**config.mk**
```make
export PLATFORM = ihp-sg13g2
export DESIGN_NAME = uart_tx_fifo_flat
export DESIGN_NICKNAME = d
export VERILOG_FILES = /design/src/rtl/uart_pkg.sv /design/src/rtl/uart_tx_fifo_if.sv /design/src/rtl/uart_tx_fifo_sync_fifo.sv /design/src/rtl/uart_tx_fifo.sv /design/src/flat_wrapper.sv
export SDC_FILE = /design/constraint.sdc
export NUM_CORES = 1
export LEC_CHECK = 0
export BUFFER_PORTS_ARGS = -buffer_cell sg13g2_buf_2
export CORE_UTILIZATION = 42
export DETAILED_ROUTE_END_ITERATION = 8
export GPL_TIMING_DRIVEN = 0
export RECOVER_POWER = 25
export SLEW_MARGIN = 20
export SYNTH_ARGS = -nofsm -noshare
export SYNTH_HDL_FRONTEND = slang
export SYNTH_SLANG_ARGS = --single-unit
```
**constraint.sdc**
```tcl
create_clock -name clk -period 1 [get_ports clk]
set_input_delay 0.2 -clock clk [delete_from_list [all_inputs] [get_ports clk]]
set_output_delay 0.2 -clock clk [all_outputs]
set_load 0.01 [all_outputs]
```
**src/rtl/uart_pkg.sv**
```systemverilog
// Shared UART definitions: data width, launch FSM states and the default baud divisor.
package uart_pkg;

  localparam int unsigned UART_DATA_W      = 8;
  localparam logic [15:0] UART_DEFAULT_DIV = 16'd650;

  typedef enum logic [1:0] {
    IDLE      = 2'd0,
    LAUNCH    = 2'd1,
    WAIT_ACK  = 2'd2,
    WAIT_DONE = 2'd3
  } tx_state_e;

endpackage

```
**src/rtl/uart_tx_fifo_if.sv**
```systemverilog
// Launch handshake between the TX byte buffer and the UART transmitter.
interface uart_tx_fifo_if
  import uart_pkg::*;
();

  logic                   tx_start;
  logic [UART_DATA_W-1:0] tx_data;
  logic                   tx_busy;

  modport master (output tx_start, output tx_data, input tx_busy);
  modport slave  (input tx_start, input tx_data, output tx_busy);

endinterface

```
**src/rtl/uart_tx_fifo_sync_fifo.sv**
```systemverilog
// Synchronous show-ahead FIFO with a separate occupancy counter and a sticky overflow flag.
module sync_fifo #(
  parameter int unsigned DEPTH  = 16,
  parameter int unsigned ADDR_W = 4,
  parameter int unsigned WIDTH  = 8
) (
  input  logic              clk,
  input  logic              reset,
  input  logic              push,
  input  logic              pop,
  input  logic [WIDTH-1:0]  din,
  output logic [WIDTH-1:0]  dout,
  output logic              full,
  output logic              empty,
  output logic [ADDR_W:0]   count,
  output logic              overflow
);

  localparam logic [ADDR_W:0] FULL_COUNT = (ADDR_W + 1)'(DEPTH);

  logic [WIDTH-1:0]  mem_q [DEPTH];
  logic [ADDR_W-1:0] wr_ptr_q;
  logic [ADDR_W-1:0] rd_ptr_q;
  logic [ADDR_W:0]   count_q;
  logic [ADDR_W:0]   count_d;
  logic              full_q;
  logic              empty_q;
  logic              overflow_q;
  logic              do_push;
  logic              do_pop;

  // Both qualifiers use the registered flags, so a push while full is dropped even alongside a pop.
  assign do_push = push & ~full_q;
  assign do_pop  = pop & ~empty_q;

  always_comb begin
    count_d = count_q;
    if (do_push && !do_pop) begin
      count_d = count_q + (ADDR_W + 1)'(1);
    end else if (!do_push && do_pop) begin
      count_d = count_q - (ADDR_W + 1)'(1);
    end
  end

  always_ff @(posedge clk) begin
    if (reset) begin
      wr_ptr_q   <= '0;
      rd_ptr_q   <= '0;
      count_q    <= '0;
      full_q     <= 1'b0;
      empty_q    <= 1'b1;
      overflow_q <= 1'b0;
    end else begin
      if (do_push) wr_ptr_q <= wr_ptr_q + ADDR_W'(1);
      if (do_pop)  rd_ptr_q <= rd_ptr_q + ADDR_W'(1);
      if (push && full_q) overflow_q <= 1'b1;
      count_q <= count_d;
      full_q  <= (count_d == FULL_COUNT);
      empty_q <= (count_d == '0);
    end
  end

  always_ff @(posedge clk) begin
    if (do_push) mem_q[wr_ptr_q] <= din;
  end

  assign dout     = mem_q[rd_ptr_q];
  assign full     = full_q;
  assign empty    = empty_q;
  assign count    = count_q;
  assign overflow = overflow_q;

endmodule

```
**src/rtl/uart_tx_fifo.sv**
```systemverilog
// TX byte buffer plus launch controller: queues bytes and hands them to the transmitter one at a time.
module uart_tx_fifo
  import uart_pkg::*;
#(
  parameter int unsigned DEPTH  = 16,
  parameter int unsigned ADDR_W = 4
) (
  input  logic                   clk,
  input  logic                   reset,
  input  logic                   wr_en,
  input  logic [UART_DATA_W-1:0] wr_data,
  output logic                   full,
  output logic                   empty,
  output logic [ADDR_W:0]        count,
  output logic                   overflow,
  output logic                   idle,
  uart_tx_fifo_if.master         tx
);

  tx_state_e              state_q;
  logic                   tx_start_q;
  logic [UART_DATA_W-1:0] tx_data_q;
  logic [UART_DATA_W-1:0] fifo_dout;
  logic                   pop;

  assign pop = (state_q == IDLE) & ~empty & ~tx.tx_busy;

  sync_fifo #(
    .DEPTH  (DEPTH),
    .ADDR_W (ADDR_W),
    .WIDTH  (UART_DATA_W)
  ) u_fifo (
    .clk      (clk),
    .reset    (reset),
    .push     (wr_en),
    .pop      (pop),
    .din      (wr_data),
    .dout     (fifo_dout),
    .full     (full),
    .empty    (empty),
    .count    (count),
    .overflow (overflow)
  );

  // Level handshake: tx_start stays high until the transmitter reports busy, however late that is.
  always_ff @(posedge clk) begin
    if (reset) begin
      state_q    <= IDLE;
      tx_start_q <= 1'b0;
      tx_data_q  <= '0;
    end else begin
      unique case (state_q)
        IDLE: begin
          if (pop) begin
            tx_data_q  <= fifo_dout;
            tx_start_q <= 1'b1;
            state_q    <= LAUNCH;
          end
        end
        LAUNCH: state_q <= WAIT_ACK;
        WAIT_ACK: begin
          if (tx.tx_busy) begin
            tx_start_q <= 1'b0;
            state_q    <= WAIT_DONE;
          end
        end
        WAIT_DONE: begin
          if (!tx.tx_busy) state_q <= IDLE;
        end
        default: state_q <= IDLE;
      endcase
    end
  end

  assign tx.tx_start = tx_start_q;
  assign tx.tx_data  = tx_data_q;
  assign idle        = (state_q == IDLE) & empty;

endmodule

```
**src/flat_wrapper.sv**
```systemverilog
// flat-port wrapper written by rule: the top's interface ports become plain ports
module uart_tx_fifo_flat import uart_pkg::*;
#(
  parameter int unsigned DEPTH  = 16,
  parameter int unsigned ADDR_W = 4
)
  (clk, reset, wr_en, wr_data, full, empty, count, overflow, idle, tx_tx_start, tx_tx_data, tx_tx_busy);
  uart_tx_fifo_if tx_i ();
  input  logic clk;
  input  logic reset;
  input  logic wr_en;
  input  logic [UART_DATA_W-1:0] wr_data;
  output logic full;
  output logic empty;
  output logic [ADDR_W:0] count;
  output logic overflow;
  output logic idle;
  output wire logic [$bits(tx_i.tx_start)-1:0] tx_tx_start;
  output wire logic [$bits(tx_i.tx_data)-1:0] tx_tx_data;
  input wire logic [$bits(tx_i.tx_busy)-1:0] tx_tx_busy;
  assign tx_tx_start = tx_i.tx_start;
  assign tx_tx_data = tx_i.tx_data;
  assign tx_i.tx_busy = tx_tx_busy;
  uart_tx_fifo #(.DEPTH(DEPTH), .ADDR_W(ADDR_W)) u_core (.clk(clk), .reset(reset), .wr_en(wr_en), .wr_data(wr_data), .full(full), .empty(empty), .count(count), .overflow(overflow), .idle(idle), .tx(tx_i));
endmodule
```
# Yosys cells after proc, flatten, opt, wreduce, memory -nomap -nowiden
# Memory sizes are Yosys's and may differ from the RTL's. A register that Yosys moved wholly into a read port is not among the register bits.
# Cells that the tools add are included.
[word_totals]
regBits = 19
wordCells = 50
ram_bits = 128
output_inout_bits = 18
n_memories = 1
in_bits = 12
[mem_list]
columns = ["name", "depth", "word_bits", "read_ports", "rd_ports_with_merged_regs", "wr", "line_no", "text"]
rows = [
  ["u_core.u_fifo.mem_q", 16, 8, 1, 1, 1, "uart_tx_fifo_sync_fifo.sv:21", "logic [WIDTH-1:0] mem_q [DEPTH];"],
]
[classes]
mux = 11
n_eq_ne = 7
bitwise_logic = 8
n_reduce_logical = 11
add_sub_neg = 4
[ops]
columns = ["op", "count"]
rows = [
  ["2-to-1 mux 5 bit", 2],
  ["adder 4 x 1 -> 4 bit (second input constant)", 2],
  ["one-hot mux 2 bit (4 select lines)", 1],
  ["2-to-1 mux 2 bit", 3],
  ["inequality test 2 bit (second input constant)", 3],
  ["AND reduction 3 bit", 2],
  ["adder 5 x 1 -> 5 bit (second input constant)", 1],
  ["bitwise AND 1 bit", 5],
  ["== test 5 bit (second input constant)", 1],
  ["logical NOT 5 bit", 1],
  ["subtractor 5 x 1 -> 5 bit (second input constant)", 1],
  ["== test 2 bit (second input constant)", 2],
  ["2-to-1 mux 1 bit", 4],
  ["logical AND 1 bit", 3],
  ["inverter 1 bit", 3],
  ["== test 2 x 1 -> 1 bit (second input constant)", 1],
  ["logical NOT 1 bit", 2],
  ["logical NOT 2 bit", 1],
  ["one-hot mux 1 bit (2 select lines)", 1],
  ["AND reduction 2 bit", 1],
  ["nonzero test 2 bit", 1],
]

# Logic depth before layout (Yosys ltp)
[logic_depth]
ltp_word = 8
ltp_mapped = 7
mapped_depth_nobuf = 4

# Cells and area by module
# Synthesis repeated with hierarchy kept, for this count alone.
[hier_totals]
cells_unflattened = 531
area_unflattened_um2 = 13435.0
[by_module_without_submodules]
columns = ["mod", "n_inst", "area_each_um2", "cells_each", "seq_area_each_um2"]
rows = [
  ["sync_fifo", 1, 12480.7, 480, 7250.3],
  ["uart_tx_fifo", 1, 954.4, 51, 538.9],
]

# Worst setup path after synthesis
# OpenSTA, ideal clock, no wires.
[synth_timing]
path_type = "register to register"
from = "register u_core.state_q[1]"
to = "register u_core.u_fifo.count_q[3], in the netlist u_core.u_fifo.count[3]"
arrival_ps = 978
setup_time_ps = 118
path_slack_ps = -96
t_required_ps = 882
path_buffers = 2
path_stages_with_launch = 7
synth_period_minus_slack_ps = 1096
cell_sequence = "dfrbpq_1 buf_16 or4_1 buf_4 or4_1 mux2_1 mux2_1"
[synth_between]
elab_chain_cells = 7
elab_cells_between_ends = 9
cone_classes = "2 x mux; 3 x bitwise; 4 x reduce/logical"
[synth_rtl]
columns = ["element", "line_no", "text"]
rows = [
  ["start, declared", "uart_tx_fifo.sv:20", "tx_state_e state_q;"],
  ["start signal, assigned", "uart_tx_fifo.sv:48", "state_q <= IDLE;"],
  ["start signal, assigned", "uart_tx_fifo.sv:57", "state_q <= LAUNCH;"],
  ["start signal, assigned", "uart_tx_fifo.sv:60", "LAUNCH: state_q <= WAIT_ACK;"],
  ["logical NOT 2 bit (*)", "uart_tx_fifo.sv:26", "assign pop = (state_q == IDLE) & ~empty & ~tx.tx_busy;"],
  ["bitwise AND 1 bit (*) (2 in a row)", "uart_tx_fifo.sv:26", ""],
  ["bitwise AND 1 bit (*)", "uart_tx_fifo_sync_fifo.sv:34", "assign do_pop = pop & ~empty_q;"],
  ["logical AND 1 bit or logical NOT 1 bit (tied branches)", "uart_tx_fifo_sync_fifo.sv:40, uart_tx_fifo_sync_fifo.sv:38", ""],
  ["2-to-1 mux 5 bit or logical AND 1 bit (tied branches)", "uart_tx_fifo_sync_fifo.sv:40, uart_tx_fifo_sync_fifo.sv:38", ""],
  ["2-to-1 mux 5 bit (*)", "uart_tx_fifo_sync_fifo.sv:38", "if (do_push && !do_pop) begin"],
  ["end signal, assigned", "uart_tx_fifo_sync_fifo.sv:57", "count_q <= count_d;"],
  ["end, declared", "uart_tx_fifo_sync_fifo.sv:24", "logic [ADDR_W:0] count_q;"],
]
# Mark *: on every way between the ends. The rest lies on a longest branch, timed or not.
# A chain may end at the register's enable or synchronous reset.

# Worst setup path after layout
# Same ends and word-level chain as after synthesis.

==> metrics.txt <==
Int Pwr=14.9 mW; Yosys top cell area share=0.573; status=finished, violations left; Psw=3.00 mW; port bufs=20; Crit Path Class=reg2reg; initial antenna violation count=0; synthesized area=13200 µm²; most numerous cell in the Yosys netlist=dfrbpq_1; final wirelength=24600 µm; Yosys top cell by area=dfrbpq_1; Pre-antenna DRT Iters=4; Clock Skews=0.00987 ns; initial drt markers=215; failing checks=fanout limit, setup timing; Worst EP arrival=1.37 ns; antenna-violating nets left=0; Slew Viols, Final=0; logic gate share of total power=0.098; syn avg cell area=25.6 µm²; slew margin rel.=0.904; CTS sink cnt=155; HPWL Detailed=17200 µm; TritonCTS Buffers=49; Util after Layout=0.558; drt wl/cell=31.1 µm; Tot GR Track Use=0.0742; Max FO, Critical Path=4; max-fanout violation count=1; Synth Register Bits=155; clk root buf=buf_8; RD Place Congestion=0.451; I/O pin count=30; PD cells=1040 nW/µm²; via/cell ratio=5.88; global-route wire length before repair=37100 µm; CTS tree=built; Synth-to-Final Area Change=29.6%; # rows=46; core region area=30800 µm²; Seq/Total Area, Yosys=0.573; deepest clock path buffer count=3; cts hold-fix bufs=0; # diodes=0; Max Cap Viol=0; Clock power frac=0.384; Synth Warn #=1; Die Y=213 µm; Final min period=1.12 ns; top cells by count, synth=dfrbpq_1, mux2_1, mux4_1; H-tree depth=5; DR DRC count=0; initial core utilization=0.430; Sw Share=0.167; GRT Residual Overflow=0; Data required, critical path=1.26 ns; Tcrit/Tclk final=1.12; highest clock rate=897 MHz; Distinct cells, synth=33; Placement Setup Slack=-1.04 ns; part of the power in registers=0.518; Worst-Margin Slew=0.241 ns; Synth Instances=518; clock slew at reported path FFs=0.02 ns; Final WS setup=-0.115 ns; Main synth FF type=dfrbpq_1; Hold Fails Final Rpt=0; Final Setup Violations=128; die area=45200 µm²; Skew-Pair Late Insertion Delay=0.38 ns; Hold Path Class=in2reg; fin nets=801; P_leak=991 nW; RSZ-0062 raised after global routing=yes; Peak VDD IR=14700 µV; number of global-route vias before repair=5034; synth top area cells=dfrbpq_1, mux2_1, mux4_1; Die W=213 µm; layout cell share with drive strength beyond 1=0.209; Tap Cells=0; CP Capture Type=flip-flop; total number of vias=4663; maximum number of pins on one net before global-route repair=17; CP Launch Type=flip-flop
## flip-flops by register name (all words and copies together) (netlist names)
signal / flops
u_core.state_q: 2
u_core.tx.tx_data: 8
u_core.tx.tx_start: 1
u_core.u_fifo.count: 5
u_core.u_fifo.empty: 1
u_core.u_fifo.full: 1
u_core.u_fifo.mem_q: 128
u_core.u_fifo.overflow: 1
u_core.u_fifo.rd_ptr_q: 4
u_core.u_fifo.wr_ptr_q: 4
## worst paths after layout
check,from,endpoint,slack (ns),cells past startpoint
hold / removal,wr_en,u_core.u_fifo.overflow$_SDFFE_PP0P_,0.05,3
hold reg to reg,u_core.u_fifo.overflow$_SDFFE_PP0P_,u_core.u_fifo.overflow$_SDFFE_PP0P_,0.30,2
setup reg to reg,u_core.state_q[1]$_SDFFE_PP0P_,u_core.u_fifo.count[3]$_SDFF_PP0_,-0.12,5
setup / recovery,u_core.state_q[1]$_SDFFE_PP0P_,u_core.u_fifo.count[3]$_SDFF_PP0_,-0.12,5
## metal layers
| layer | wire length, µm | GRT usage |
|---|---|---|
| Metal5 | 0 | 0 |
| Metal4 | 262 | 0.000489 |
| Metal3 | 10700 | 0.118 |
| Metal2 | 13700 | 0.185 |
## area by class of cell
cell class	instances	area, µm²
clock buffers	50	1510
repair buffers	69	851
fillers	1534	13600
clock inverters	5	27.2
flip-flops and latches	155	7600
plain buffers	53	864
inverters	4	23.6
multi-input cells	302	5170
tie cells	155	1120
## stage by stage
step / setup TNS [ns] / cell area, µm² / total power, mW / cells / hold WS [ns]
5_1_grt: -15.47 / 17200 / 18.4 / 793 / 0.0322
6_report: -6.31 / 17200 / 17.9 / 793 / 0.0458
3_5_place_dp: -38.41 / 14800 / 10.9 / 712 / 0.294
4_1_cts: -3.20 / 17000 / 18.0 / 787 / 0.0158
3_3_place_gp: -27.04 / 14700 / 10.8 / 692 / 0.276
2_1_floorplan: -0.586 / 14500 / 10.5 / 672 / 0.287
## power by group through the flow
stage          combinational (mW)  sequential, mW  clock, mW
2_1_floorplan                1.18            9.29          0
3_3_place_gp                 1.48            9.33          0
3_5_place_dp                 1.54            9.35          0
4_1_cts                      1.71            9.30       6.94
5_1_grt                      1.87            9.33       7.22
6_report                     1.75            9.30       6.89
## repair_timing
action | CTS | global route
pin swaps | 20 | 10
setup buffers | 23 | 6
gates resized for setup | 76 | 21
endpoints found under the setup margin | 148 | 147
## layout by cell type (no fill, tap or decap), drive strengths merged, types with 4 or more instances in the layout
cell / netlist / final
a21oi: 19 / 19
a22oi: 8 / 8
buf: 56 / 172
dfrbpq: 155 / 155
inv: 4 / 9
mux2: 143 / 143
mux4: 31 / 31
nand2: 11 / 11
nand2b: 5 / 5
nand3: 5 / 5
nor2: 24 / 24
nor2b: 13 / 13
nor3: 8 / 8
nor4: 4 / 4
o21ai: 12 / 12
tiehi: 1 / 155
xnor2: 4 / 4
## logic make-up after synthesis
family,Yosys count,share of synthesized area
multiplexers,174,0.285
AND/OR/NAND/NOR,81,0.0549
XOR/XNOR,7,0.00767
flip-flops,155,0.573
AO/OA/AOI/OAI,40,0.0287
buffers and inverters,60,0.0500
other,1,0.000548
## critical path: stages, from the launching register on
cell,delay (ns)
dfrbpq_1,0.21
or4_1,0.23
buf_8,0.09
or4_1,0.20
mux2_1,0.14
mux2_1,0.13
Note: power is estimated with default switching activity, not from simulation.
